The PDK used here is IHP SG13G2 with a modified .lib file: the timing, capacitance and power values were changed, while the .lef, .gds and wire RC files are unchanged. All results below are for the modified .lib, and differ from what the original PDK gives.

### src/rtl/reg_serial_tx.sv
// rtl/reg_serial_tx.sv - parallel-to-serial MSB-first transmitter with frame counter
// Optional even parity bit: define REG_TX_PARITY_EN.
module reg_serial_tx #(
    parameter int WIDTH = 8
) (
    input  logic             clk,
    input  logic             rst_n,
    input  logic [WIDTH-1:0] data_in,
    input  logic             load_valid,
    output logic             load_ready,
    output logic             ser_out,
    output logic             ser_valid,
    output logic             ser_last,
    output logic [7:0]       frame_cnt
);

    localparam int CW = $clog2(WIDTH) + 1;
    localparam logic [CW-1:0] LAST_BIT = CW'(WIDTH - 1);

`ifdef REG_TX_PARITY_EN
    typedef enum logic [1:0] {IDLE, SHIFT, PARITY} state_t;
`else
    typedef enum logic [1:0] {IDLE, SHIFT} state_t;
`endif

    state_t           state_q, state_d;
    logic [WIDTH-1:0] shreg_q, shreg_d;
    logic [CW-1:0]    cnt_q, cnt_d;
    logic [7:0]       frame_q, frame_d;
    // Holds load_ready low through reset and until the first edge after release.
    logic             ready_en_q, ready_en_d;
`ifdef REG_TX_PARITY_EN
    logic             parity_q, parity_d;
`endif

    always_ff @(posedge clk or negedge rst_n) begin
        if (!rst_n) begin
            state_q    <= IDLE;
            shreg_q    <= '0;
            cnt_q      <= '0;
            frame_q    <= '0;
            ready_en_q <= 1'b0;
`ifdef REG_TX_PARITY_EN
            parity_q   <= 1'b0;
`endif
        end else begin
            state_q    <= state_d;
            shreg_q    <= shreg_d;
            cnt_q      <= cnt_d;
            frame_q    <= frame_d;
            ready_en_q <= ready_en_d;
`ifdef REG_TX_PARITY_EN
            parity_q   <= parity_d;
`endif
        end
    end

    always_comb begin
        state_d    = state_q;
        shreg_d    = shreg_q;
        cnt_d      = cnt_q;
        frame_d    = frame_q;
        ready_en_d = 1'b1;
`ifdef REG_TX_PARITY_EN
        parity_d   = parity_q;
`endif
        load_ready = 1'b0;
        ser_out    = 1'b0;
        ser_valid  = 1'b0;
        ser_last   = 1'b0;

        case (state_q)
            IDLE: begin
                load_ready = ready_en_q;
                if (load_valid && ready_en_q) begin
                    shreg_d = data_in;
                    cnt_d   = '0;
                    state_d = SHIFT;
`ifdef REG_TX_PARITY_EN
                    parity_d = ^data_in;
`endif
                end
            end
            SHIFT: begin
                ser_valid = 1'b1;
                ser_out   = shreg_q[WIDTH-1];
                shreg_d   = {shreg_q[WIDTH-2:0], 1'b0};
                cnt_d     = cnt_q + 1'b1;
                if (cnt_q == LAST_BIT) begin
`ifdef REG_TX_PARITY_EN
                    state_d  = PARITY;
`else
                    ser_last = 1'b1;
                    state_d  = IDLE;
                    frame_d  = frame_q + 8'd1;
`endif
                end
            end
`ifdef REG_TX_PARITY_EN
            PARITY: begin
                ser_valid = 1'b1;
                ser_out   = parity_q;
                ser_last  = 1'b1;
                state_d   = IDLE;
                frame_d   = frame_q + 8'd1;
            end
`endif
            default: state_d = IDLE;
        endcase
    end

    assign frame_cnt = frame_q;

endmodule

### config.mk
export PLATFORM = ihp-sg13g2
export DESIGN_NAME = reg_serial_tx
export DESIGN_NICKNAME = d
export VERILOG_FILES = /design/src/rtl/reg_serial_tx.sv
export SDC_FILE = /design/constraint.sdc
export NUM_CORES = 1
export LEC_CHECK = 0
export ABC_CLOCK_PERIOD_IN_PS = 1200
export BUFFER_PORTS_ARGS = -buffer_cell sg13g2_buf_2
export CAP_MARGIN = 25
export CORE_UTILIZATION = 31
export DETAILED_ROUTE_END_ITERATION = 10
export LIB_FILES = /design/modified/sg13g2_stdcell_typ_1p20V_25C.lib
export PLACE_DENSITY = 0.54
export SETUP_SLACK_MARGIN = 0.3
export SYNTH_ARGS = -nofsm -noshare
export SYNTH_HDL_FRONTEND = slang
export SYNTH_SLANG_ARGS = --single-unit
### constraint.sdc
create_clock -name clk -period 1.2 [get_ports clk]
set_input_delay 0.24 -clock clk [delete_from_list [all_inputs] [get_ports clk]]
set_output_delay 0.24 -clock clk [all_outputs]
set_load 0.01 [all_outputs]
### ihp-sg13g2_excerpts/config.mk
# Excerpt of ihp-sg13g2/config.mk
# A value set with ?= is a default, which the design's own settings replace.
export DONT_USE_CELLS += \
sg13g2_lgcp_1 \
sg13g2_sighold \
sg13g2_slgcp_1 \
sg13g2_dfrbp_2
export IO_PLACER_V ?= Metal2
export IO_PLACER_H ?= Metal3
export MIN_ROUTING_LAYER    ?= Metal2
export MAX_ROUTING_LAYER    ?= Metal5
### ihp-sg13g2_excerpts/tech.lef
# Excerpt of ihp-sg13g2/lef/sg13g2_tech.lef
LAYER Metal1
  TYPE ROUTING ;
  DIRECTION HORIZONTAL ;
  PITCH 0.42 ;
  WIDTH 0.16 ;
END Metal1
LAYER Metal2
  TYPE ROUTING ;
  DIRECTION VERTICAL ;
  PITCH 0.48 ;
  WIDTH 0.20 ;
END Metal2
LAYER Metal3
  TYPE ROUTING ;
  DIRECTION HORIZONTAL ;
  PITCH 0.42 ;
  WIDTH 0.20 ;
END Metal3
LAYER Metal4
  TYPE ROUTING ;
  DIRECTION VERTICAL ;
  PITCH 0.48 ;
  WIDTH 0.20 ;
END Metal4
LAYER Metal5
  TYPE ROUTING ;
  DIRECTION HORIZONTAL ;
  PITCH 0.42 ;
  WIDTH 0.20 ;
END Metal5
# Excerpt of ihp-sg13g2/lef/sg13g2_stdcell.lef
SITE CoreSite
  CLASS CORE ;
  SIZE 0.48 BY 3.78 ;
END CoreSite
### ihp-sg13g2_excerpts/setRC.tcl
# Excerpt of ihp-sg13g2/setRC.tcl
# Resistance in kohm and capacitance in pF, per um of wire. Final timing uses extracted values instead.
set_layer_rc -layer Metal2 -resistance 2.53519E-03 -capacitance 1.69121E-04
set_layer_rc -layer Metal3 -resistance 1.54329E-03 -capacitance 1.82832E-04
set_layer_rc -layer Metal4 -resistance 6.31424E-04 -capacitance 1.66454E-04
set_layer_rc -layer Metal5 -resistance 6.84051E-04 -capacitance 8.57431E-05
set_wire_rc -signal -resistance 2.07259E-03 -capacitance 1.73072E-04
set_wire_rc -clock -resistance 2.48603E-03 -capacitance 1.44812E-04
### ihp-sg13g2_excerpts/modified/cells.lib
/* Modified .lib (not the original IHP SG13G2 values) */
/* Excerpt of the modified library that the flow read. It holds, for a selection of cell families,
   the type with the most total area after synthesis (run 1). Some cells of the worst setup path
   after layout (run 1) are included. Delay tables are given for some arcs of that path, cut to the
   rows and columns near its slews and loads. The other tables are samples, cut to their first index
   points. Everything else is left out. */
/* /design/modified/sg13g2_stdcell_typ_1p20V_25C.lib (modified) */
library (sg13g2_stdcell_typ_1p20V_25C) {
  delay_model : table_lookup;
  capacitive_load_unit (1,pf);
  leakage_power_unit : "1pW";
  time_unit : "1ns";
  voltage_unit : "1V";
  nom_voltage : 1.2;
  power_lut_template (POWER_7x7ds1) {
    variable_1 : input_transition_time;
    variable_2 : total_output_net_capacitance;
  }
  lu_table_template (TIMING_DELAY_7x7ds1) {
    variable_1 : input_net_transition;
    variable_2 : total_output_net_capacitance;
  }
  power_lut_template (passive_POWER_7x1ds1) {
    variable_1 : input_transition_time;
  }
  cell (sg13g2_a21oi_1) {
    area : 9.072;
    cell_leakage_power : 89.2921;
    pin (Y) {
      direction : "output";
      function : "!((A1*A2)+B1)";
      max_capacitance : 0.3;
      timing () {
        related_pin : "A1";
        timing_sense : negative_unate;
        timing_type : combinational;
        cell_rise (TIMING_DELAY_7x7ds1) {
          index_1 ("0.0186, 0.0966");
          index_2 ("0.001, 0.0234");
          values ( \
            "0.0788091, 0.300221", \
            "0.122048, 0.354752" \
          );
        }
      }
    }
    pin (A1) {
      direction : "input";
      capacitance : 0.0036167;
    }
    pin (A2) {
      direction : "input";
      capacitance : 0.00365939;
    }
    pin (B1) {
      direction : "input";
      capacitance : 0.00345395;
    }
  }
  cell (sg13g2_and2_1) {
    area : 9.072;
    cell_leakage_power : 57.7962;
    pin (X) {
      direction : "output";
      function : "(A*B)";
      max_capacitance : 0.3;
      timing () {
        related_pin : "A";
        timing_sense : positive_unate;
        timing_type : combinational;
        cell_rise (TIMING_DELAY_7x7ds1) {
          index_1 ("0.0186, 0.0966");
          index_2 ("0.001, 0.0234, 0.039");
          values ( \
            "0.0682864, 0.139134, 0.184149", \
            "0.101442, 0.173292, 0.218228" \
          );
        }
      }
    }
    pin (A) {
      direction : "input";
      capacitance : 0.00279682;
    }
    pin (B) {
      direction : "input";
      capacitance : 0.00278973;
    }
  }
  cell (sg13g2_buf_2) {
    area : 9.072;
    pin (X) {
      direction : "output";
      function : "A";
      max_capacitance : 0.6;
      timing () {
        related_pin : "A";
        timing_sense : positive_unate;
        timing_type : combinational;
        cell_rise (TIMING_DELAY_7x7ds1) {
          index_1 ("0.0186, 0.0966, 0.174");
          index_2 ("0.001, 0.0468");
          values ( \
            "0.0723281, 0.162801", \
            "0.120626, 0.212493", \
            "0.151876, 0.245653" \
          );
        }
        cell_fall (TIMING_DELAY_7x7ds1) {
          index_1 ("0.0186, 0.0966");
          index_2 ("0.001, 0.0468");
          values ( \
            "0.0787515, 0.158113", \
            "0.125554, 0.206592" \
          );
        }
      }
    }
    pin (A) {
      direction : "input";
      capacitance : 0.00298596;
    }
  }
  cell (sg13g2_buf_8) {
    area : 23.5872;
    cell_leakage_power : 332.491;
    pin (X) {
      direction : "output";
      function : "A";
      max_capacitance : 2.4;
    }
    pin (A) {
      direction : "input";
      capacitance : 0.00976499;
    }
  }
  cell (sg13g2_dfrbpq_1) {
    area : 48.9888;
    cell_leakage_power : 239.943;
    pin (Q) {
      direction : "output";
      function : "IQ";
      max_capacitance : 0.3;
    }
    pin (CLK) {
      direction : "input";
      capacitance : 0.00282507;
      internal_power () {
        rise_power (passive_POWER_7x1ds1) {
          index_1 ("0.0186, 0.0966, 0.174");
          values ( \
            "0.0133666, 0.0128992, 0.0129311" \
          );
        }
      }
    }
    pin (D) {
      direction : "input";
      capacitance : 0.00144801;
    }
    pin (RESET_B) {
      direction : "input";
      capacitance : 0.00518839;
    }
    ff (IQ,IQN) {
      clear : "RESET_B'";
      clocked_on : "CLK";
      next_state : "D";
    }
  }
  cell (sg13g2_dfrbpq_2) {
    area : 50.8032;
    pin (Q) {
      direction : "output";
      function : "IQ";
      max_capacitance : 0.6;
      timing () {
        related_pin : "CLK";
        timing_sense : non_unate;
        timing_type : rising_edge;
        cell_rise (TIMING_DELAY_7x7ds1) {
          index_1 ("0.0186, 0.0966, 0.174");
          index_2 ("0.001, 0.0468");
          values ( \
            "0.267966, 0.382792", \
            "0.328045, 0.442856", \
            "0.369144, 0.48393" \
          );
        }
      }
    }
    pin (CLK) {
      direction : "input";
      capacitance : 0.00283464;
    }
    pin (D) {
      direction : "input";
      capacitance : 0.00145175;
    }
    pin (RESET_B) {
      direction : "input";
      capacitance : 0.00523333;
    }
    ff (IQ,IQN) {
      clear : "RESET_B'";
      clocked_on : "CLK";
      next_state : "D";
    }
  }
  cell (sg13g2_inv_2) {
    area : 7.2576;
    cell_leakage_power : 51.642;
    pin (Y) {
      direction : "output";
      function : "!(A)";
      max_capacitance : 0.6;
      timing () {
        related_pin : "A";
        timing_sense : negative_unate;
        timing_type : combinational;
        cell_rise (TIMING_DELAY_7x7ds1) {
          index_1 ("0.0186, 0.0966");
          index_2 ("0.001, 0.0468, 0.078");
          values ( \
            "0.0200276, 0.0944184, 0.142855", \
            "0.0377031, 0.141922, 0.192301" \
          );
        }
      }
    }
    pin (A) {
      direction : "input";
      capacitance : 0.00590188;
    }
  }
  cell (sg13g2_nand2_1) {
    area : 7.2576;
    cell_leakage_power : 34.9356;
    pin (Y) {
      direction : "output";
      function : "!(A*B)";
      max_capacitance : 0.3;
      internal_power () {
        related_pin : "B";
        rise_power (POWER_7x7ds1) {
          index_1 ("0.0186, 0.0966, 0.174");
          index_2 ("0.001, 0.0234");
          values ( \
            "0.00287722, 0.00309485", \
            "0.00265221, 0.00289405", \
            "0.00282381, 0.0028031" \
          );
        }
      }
    }
    pin (A) {
      direction : "input";
      capacitance : 0.00265506;
    }
    pin (B) {
      direction : "input";
      capacitance : 0.00273987;
    }
  }
  cell (sg13g2_nand3_1) {
    area : 9.072;
    pin (Y) {
      direction : "output";
      function : "!(A*B*C)";
      max_capacitance : 0.3;
      timing () {
        related_pin : "B";
        timing_sense : negative_unate;
        timing_type : combinational;
        cell_fall (TIMING_DELAY_7x7ds1) {
          index_1 ("0.0186, 0.0966, 0.174");
          index_2 ("0.001, 0.0234");
          values ( \
            "0.0554474, 0.196189", \
            "0.0824729, 0.231988", \
            "0.100294, 0.264795" \
          );
        }
      }
    }
    pin (A) {
      direction : "input";
      capacitance : 0.00264939;
    }
    pin (B) {
      direction : "input";
      capacitance : 0.00276873;
    }
    pin (C) {
      direction : "input";
      capacitance : 0.00274084;
    }
  }
  cell (sg13g2_nor3_2) {
    area : 16.3296;
    pin (Y) {
      direction : "output";
      function : "!(A+B+C)";
      max_capacitance : 0.6;
      timing () {
        related_pin : "C";
        timing_sense : negative_unate;
        timing_type : combinational;
        cell_rise (TIMING_DELAY_7x7ds1) {
          index_1 ("0.0186, 0.0966, 0.174");
          index_2 ("0.001, 0.0468, 0.078");
          values ( \
            "0.0476868, 0.261132, 0.402482", \
            "0.0716132, 0.291324, 0.433413", \
            "0.0863048, 0.322851, 0.464881" \
          );
        }
      }
    }
    pin (A) {
      direction : "input";
      capacitance : 0.0056445;
    }
    pin (B) {
      direction : "input";
      capacitance : 0.00563676;
    }
    pin (C) {
      direction : "input";
      capacitance : 0.00546041;
    }
  }
  cell (sg13g2_nor4_2) {
    area : 21.7728;
    cell_leakage_power : 159.628;
    pin (Y) {
      direction : "output";
      function : "!(A+B+C+D)";
      max_capacitance : 0.6;
    }
    pin (A) {
      direction : "input";
      capacitance : 0.0056437;
    }
    pin (B) {
      direction : "input";
      capacitance : 0.00560282;
    }
    pin (C) {
      direction : "input";
      capacitance : 0.00555862;
    }
    pin (D) {
      direction : "input";
      capacitance : 0.00542329;
    }
  }
  cell (sg13g2_o21ai_1) {
    area : 9.072;
    cell_leakage_power : 62.0536;
    pin (Y) {
      direction : "output";
      function : "!((A1+A2)*B1)";
      max_capacitance : 0.3;
      timing () {
        related_pin : "A1";
        timing_sense : negative_unate;
        timing_type : combinational;
        cell_rise (TIMING_DELAY_7x7ds1) {
          index_1 ("0.0186, 0.0966");
          index_2 ("0.001, 0.0234, 0.039");
          values ( \
            "0.121652, 0.407001, 0.602391", \
            "0.173534, 0.465978, 0.661883" \
          );
        }
      }
    }
    pin (A1) {
      direction : "input";
      capacitance : 0.00320297;
    }
    pin (A2) {
      direction : "input";
      capacitance : 0.00317357;
    }
    pin (B1) {
      direction : "input";
      capacitance : 0.00304915;
    }
  }
  cell (sg13g2_tiehi) {
    area : 7.2576;
    cell_leakage_power : 41.8076;
    pin (L_HI) {
      direction : "output";
      function : "1";
    }
  }
  cell (sg13g2_xnor2_1) {
    area : 14.5152;
    cell_leakage_power : 149.971;
    pin (Y) {
      direction : "output";
      function : "!(A^B)";
      max_capacitance : 0.3;
      timing () {
        related_pin : "A";
        timing_sense : non_unate;
        timing_type : combinational;
        cell_rise (TIMING_DELAY_7x7ds1) {
          index_1 ("0.0186, 0.0966, 0.174");
          index_2 ("0.001, 0.0234");
          values ( \
            "0.069083, 0.236747", \
            "0.104061, 0.2776", \
            "0.12579, 0.312886" \
          );
        }
      }
      internal_power () {
        related_pin : "B";
        rise_power (POWER_7x7ds1) {
          index_1 ("0.0186, 0.0966");
          index_2 ("0.001, 0.0234, 0.039");
          values ( \
            "0.00851149, 0.00847611, 0.00828301", \
            "0.00815069, 0.00831938, 0.00827839" \
          );
        }
      }
    }
    pin (A) {
      direction : "input";
      capacitance : 0.00517205;
    }
    pin (B) {
      direction : "input";
      capacitance : 0.00468125;
    }
  }
}
(results with the modified .lib)
# The excerpt's cells in the synthesized netlist (run 1)
# lib_cell count area_um2
set synth_cell_usage {}
lappend synth_cell_usage {dfrbpq_1 22 1077.8}
lappend synth_cell_usage {xnor2_1 8 116.1}
lappend synth_cell_usage {nand2_1 15 108.9}
lappend synth_cell_usage {and2_1 11 99.8}
lappend synth_cell_usage {o21ai_1 11 99.8}
lappend synth_cell_usage {a21oi_1 9 81.6}
lappend synth_cell_usage {nand3_1 7 63.5}
lappend synth_cell_usage {buf_8 1 23.6}
lappend synth_cell_usage {nor4_2 1 21.8}
lappend synth_cell_usage {buf_2 1 9.1}
lappend synth_cell_usage {inv_2 1 7.3}
lappend synth_cell_usage {tiehi 1 7.3}
lappend synth_cell_usage {{types not in the excerpt (6)} 9 92.5}
lappend synth_cell_usage {total 97 1809.0}

# Slew, load and delay along the final worst setup path (run 1)
# Extracted parasitics: loads include the wires, and delays are computed at the effective capacitance, not at the whole load.
dict set report layout_launch {
  path_kind {register -> output}
  launch_clk_at_ns 0.2574
}
# lib_cell pins edge_in_out input_wire_delay_ns in_slew_ns fanout load_pF arc_delay_ns out_arrival_ns
set layout_arcs {}
lappend layout_arcs {dfrbpq_2 {CLK to Q} {rise to rise} 0.0000 0.0603 2 0.0085 0.3188 0.5761}
lappend layout_arcs {nand3_1 {B to Y} {rise to fall} 0.0001 0.0514 2 0.0080 0.1122 0.6885}
lappend layout_arcs {buf_2 {A to X} {fall to fall} 0.0001 0.0942 2 0.0103 0.1404 0.8290}
lappend layout_arcs {nor3_2 {C to Y} {fall to rise} 0.0001 0.0393 2 0.0119 0.1053 0.9344}
lappend layout_arcs {buf_2 {A to X} {rise to rise} 0.0002 0.1139 1 0.0118 0.1494 1.0839}
dict set report layout_capture {
  arrival_ns 1.0840
  required_ns 0.9600
  path_slack_ns -0.1240
}

(results with the modified .lib)
==> qor.csv, run 1 <==
metric,value,unit
synth.top_cells.by_count,"22 x dfrbpq_1, 15 x nand2_1, 11 x and2_1, 11 x o21ai_1, 9 x a21oi_1",
p_seq_frac,0.571,
netlist_top_cells_area,"dfrbpq_1 60%, xnor2_1 6.4%, nand2_1 6.0%, and2_1 5.5%, o21ai_1 5.5%",
min_period_over_period,1.10,
numCtsBuffers,5,
grtUsageTotal,0.0409,
drv_fanout,0,
coreArea,5450,sq um
synth_cells,97,
vias,842,
wl_metal3,1.48,mm
grt_pass1_vias,872,
worst_r2r_endpoint,frame_cnt[7],
grt_max_degree,9,
antenna_found_initial,0,
syn-cell-area,1810,sq um
cts_root_buffer,buf_4,
die_y,111,um
num_rows,19,
synthFlopType,dfrbpq_1,
yosysMostFrequentCell,dfrbpq_1,
metal4_wirelength,35,um
fin_crit,1.32,ns
worst_setup_path_start_kind,flip-flop,
worstMarginPinSlew,0.260,ns
irDropWorstVdd,13.6,mV
cp_max_fo,2,
final-instance-count-excl-fill,161,
setup_tns,-0.663,ns
htreeDepth,2,
wirelength,3.51,mm
synth.distinct_cells,18,
r2r_cells,5,
rsz0062_at_grt,yes,
avgViaCountPerCell,5.23,
cap_viol_max_count,0,
endpoint_kind,output pin,
finalHoldViolCount,0,
final_area,2650,sq um
first_iter_violations,27,
power_switching,0.000619,W
wl_per_cell,21.8,um
n_antenna_cell,0,
syn-num-nets,108,
arrival,1.08,ns
pin_count,23,
min_delay_worst_endpoint,shreg_q[0],
place_area,2110,sq um
power.density,1100,nW/um^2
p_leak,133,nW
wl_metal2,1.99,mm
intPower,0.00230,W
synthDominantCellAreaShare,0.596,
io_buffers,22,
fmax,755,MHz
regToRegSetupSlack,-0.08,ns
holdCritPathClass,in2reg,
pre_cts_ws,-0.00445,ns
grt_overflow,0,
gp_congestion,0.468,
insertion_delay,0.26,ns
dp.cells,130,
taps,0,
violations,negative setup slack,
layout-drive-gt1-share,0.441,
grt_pass1_wl,5.47,mm
cts_tree,built,
layout_setup_ws,-0.124,ns
path_class,reg2out,
cp_data_required_time,0.96,ns
ys_seq_area_frac,0.596,
maxUsedRoutingLayer,Metal4,
yosysWarnings,1,
die_w,111,um
die-area,12400,sq um
clkTransAtPathRegs,0.06,ns
comb_power_share,0.307,
cts.sink_count,22,
status,finished with violations,
ys_ff_latch,22,
hold_start,data_in[0],
setup_viol,12,
drtAntennaViolNets,0,
yosys.area.top_type,dfrbpq_1,
slew_headroom,0.896,
initial_core_util,0.332,
cts.path.max_buffers,2,
drv_slew,0,
sw_frac_of_total,0.212,
r2r_start,cnt_q[1],
hold-path-cell-count,3,
drc,0,
dp.final_hpwl,2.45,mm
syn_to_final_growth,46.5,%
syn_area_per_cell,18.6,sq um
fin_nets,171,
worst_clock_skew,0.00546,ns
p_clk_frac,0.122,
drt-pass1-iter-count,4,
-- cell type report --
type	count	area, sq um
multi-input combinational	68	735
clock inverter	2	10.9
fill	308	2800
inverter	2	12.7
clock buffer	6	79.8
tie	1	7.26
sequential	22	1090
timing repair buffer	60	713
-- logic make-up after synthesis --
family / share of synthesized area
other: 0.00401
AOI/OAI and AO/OA: 0.100
buffers and inverters: 0.0331
DFF: 0.596
and+or+nand+nor: 0.179
xor gates and xnor gates: 0.0883
-- what timing repair did --
action	in CTS	in global routing
pin swaps	17	13
hold buffers	0	0
setup buffers	9	14
endpoints found under the hold margin	0	0
setup endpoints to repair	33	33
gates resized for setup	25	20
-- placed cells by master, fill, tap and decap left out --
master    count
buf_2        27
buf_1        20
dfrbpq_1     14
buf_8        14
o21ai_1      11
nand2_1      11
and2_1       10
a21oi_2       8
xnor2_1       8
dfrbpq_2      8
nand3_1       7
buf_4         5
nand2_2       4
inv_1         3
xor2_1        3
inv_2         1
nor3_2        1
nor2b_2       1
and2_2        1
nor4_2        1
nand4_1       1
a21oi_1       1
tiehi         1
-- power by group through the flow --
stage	registers (W)	logic (W)	clock network [W]
6_report	0.00166	0.000894	0.000356
5_1_grt	0.00168	0.000975	0.000392
4_1_cts	0.00166	0.000687	0.000363
3_5_place_dp	0.00167	0.000550	0
3_3_place_gp	0.00166	0.000544	0
2_1_floorplan	0.00169	0.000318	0
-- critical path, cell delays in order, from the launching register on --
cell and delay (ns):
dfrbpq_2 0.32, nand3_1 0.11, buf_2 0.14, nor3_2 0.11, buf_2 0.15
-- worst max-delay path by stage --
stage	start	to	slack, ns	depth (start not counted)
after floorplan	state_q[0]	frame_cnt[7]	-0.02	5
after global placement	cnt_q[2]	frame_cnt[7]	0.05	4
after detailed placement	cnt_q[1]	frame_cnt[7]	-0.004	4
after CTS	cnt_q[0]	ser_last	-0.18	4
after global routing	cnt_q[2]	ser_last	-0.21	4
final	cnt_q[1]	ser_last	-0.12	4
-- layer usage --
metal / GRT usage / vias to the layer above
Metal5: 0 / -
Metal4: 0 / 0
Metal3: 0.0652 / 8
Metal2: 0.103 / 365
Metal1: - / 469
-- per-stage QoR --
step | util | total power [W] | hold WS [ns]
finish | 0.487 | 0.00291 | 0.248
global route | 0.487 | 0.00305 | 0.254
CTS | 0.438 | 0.00271 | 0.257
detailed placement | 0.388 | 0.00222 | 0.421
global placement | 0.388 | 0.00220 | 0.427
floorplan | - | 0.00200 | 0.395
-- registers in the layout, indices dropped and copies added, names as in the netlist --
signal	count
frame_cnt	8
state_q	1
cnt_q	4
ready_en_q	1
shreg_q	8
Note: power is estimated with default switching activity, not from simulation.
==> run 2, diff against run 1 <==
--- a/config.mk
+++ b/config.mk
@@ -11,7 +11,7 @@
 export CORE_UTILIZATION = 31
 export DETAILED_ROUTE_END_ITERATION = 10
 export LIB_FILES = /design/modified/sg13g2_stdcell_typ_1p20V_25C.lib
-export PLACE_DENSITY = 0.54
+export PLACE_DENSITY_LB_ADDON = 0.12
 export SETUP_SLACK_MARGIN = 0.3
 export SYNTH_ARGS = -nofsm -noshare
 export SYNTH_HDL_FRONTEND = slang
(results with the modified .lib)
==> run 2 against run 1 <==
Against the previous run: the run still ends with negative setup slack unresolved; combinational power is 6.2% higher; utilization is 0.17 points higher; final cell count is 1.9% higher; flip-flop and latch count stayed put; critical endpoint unchanged.
==> qor.csv, run 2 (synthesis gave the netlist of run 1 again) <==
metric,value,unit
cap_viol_max_count,0,
rsz0062_at_grt,yes,
final_common_cell,buf_1,
drtAntennaViolNets,0,
insertion_delay,0.26,ns
first_iter_violations,30,
syn_to_final_growth,47.0,%
seqCellArea,1100,sq um
grtUsageTotal,0.0403,
cts.path.max_buffers,2,
drc,0,
coreArea,5450,sq um
arrival,1.09,ns
final_cell_mix,"31 x buf_1, 27 x buf_2, 12 x dfrbpq_2, 11 x nand2_1, 11 x o21ai_1",
cts_hold_buffers,0,
antenna_found_initial,0,
vias,863,
fin_hold_ws,0.245,ns
die_w,111,um
path_class,reg2out,
power.density,1120,nW/um^2
crit_slowest_cell,dfrbpq_1,
dp.final_hpwl,2.45,mm
cp.buffers_inverters,2,
final_util,0.488,
die-area,12400,sq um
taps,0,
pin_count,23,
worst_setup_path_start_kind,flip-flop,
layout-drive-gt1-share,0.409,
die_y,111,um
slowest_delay,0.31,ns
cts.sink_count,22,
cts_tree,built,
drt-pass1-iter-count,3,
wirelength,3.61,mm
n_fill_cell,321,
finalHoldViolCount,0,
setup_tns,-0.678,ns
worstMarginPinSlew,0.273,ns
worst_clock_skew,0.00451,ns
grt_overflow,0,
fmax,752,MHz
drv_fanout,0,
grt_max_degree,9,
drv_slew,0,
num_rows,19,
fin_nets,174,
multiInputGateArea,729,sq um
fin_crit,1.33,ns
status,finished with violations,
gp_congestion,0.471,
violations,negative setup slack,
htreeDepth,2,
slew_headroom,0.891,
path_cells,"nand3_1, buf_2, nor3_2, buf_2",
cp_common_cell,buf_2,
setup_viol,12,
layout_setup_ws,-0.130,ns
p_leak,130,nW
io_buffers,22,
cp_max_fo,2,
endpoint_kind,output pin,
clkTransAtPathRegs,0.06,ns
holdCritPathClass,in2reg,
grt_pass1_wl,5.32,mm
cp_data_required_time,0.96,ns
wl_per_cell,22.0,um
irDropWorstVdd,11.8,mV
avgViaCountPerCell,5.26,
grt_pass1_vias,877,
numCtsBuffers,5,
initial_core_util,0.332,
min_period_over_period,1.11,
cts_root_buffer,buf_4,
path_delay_family,flip-flops,
n_antenna_cell,0,
[run 2: changes by cell type in the layout (fill, tap and decap cells not counted), sizes merged]
cell	change
buf	+4
inv	-1
[run 2: layout make-up]
| cell class | count | share of cell area |
|---|---|---|
| Tie cell | 1 | 0.00273 |
| Sequential cell | 22 | 0.413 |
| Clock buffer | 7 | 0.0334 |
| Clock inverter | 1 | 0.00205 |
| Multi-Input combinational cell | 68 | 0.274 |
| Timing Repair Buffer | 63 | 0.265 |
| Inverter | 2 | 0.00887 |
[run 2: tightest hold or removal path, stage by stage]
cell,delay [ns]
buf_2,0.07
nand2_1,0.05
a21oi_2,0.09
[run 2: what timing repair did]
| action | 4_1_cts | 5_1_grt |
|---|---|---|
| cloned | 0 | 0 |
| resized for setup | 29 | 14 |
| setup buffers | 10 | 16 |
| endpoints found under the setup margin | 33 | 33 |
| pin swaps | 12 | 9 |
[run 2: layer usage]
layer   global-route usage  part of all wire  wire length (um)
Metal3              0.0695              0.43              1540
Metal5                   0                 0                 0
Metal4            0.000778            0.0044                16
Metal2              0.0937              0.57              2060
[run 2: per-stage QoR]
stage / total power (W) / instances / cell area, sq um / worst slack, ns
3_3_place_gp: 0.00220 / 130 / 2100 / 0.0199
2_1_floorplan: 0.00200 / 97 / 1850 / -0.0178
4_1_cts: 0.00275 / 148 / 2400 / -0.143
5_1_grt: 0.00311 / 164 / 2660 / -0.245
3_5_place_dp: 0.00221 / 130 / 2100 / -0.0248
6_report: 0.00297 / 164 / 2660 / -0.130
[run 2: worst paths after layout]
check	from	to	cells past startpoint	slack (ns)
worst max-delay path	cnt_q[2]	ser_last	4	-0.13
worst min-delay path	data_in[0]	shreg_q[0]	3	0.24
worst max register to register	cnt_q[2]	frame_cnt[7]	5	-0.11
worst min register to register	frame_cnt[4]	frame_cnt[4]	1	0.47
max in group asynchronous	rst_n	shreg_q[2]	2	0.49
min in group asynchronous	rst_n	frame_cnt[5]	1	0.35
[run 2: power by group]
| group | internal, W | total (W) | switching, W |
|---|---|---|---|
| registers | 0.00158 | 0.00166 | 0.0000793 |
| logic | 0.000573 | 0.000949 | 0.000376 |
| clock network | 0.000194 | 0.000361 | 0.000167 |
| total | 0.00235 | 0.00297 | 0.000622 |
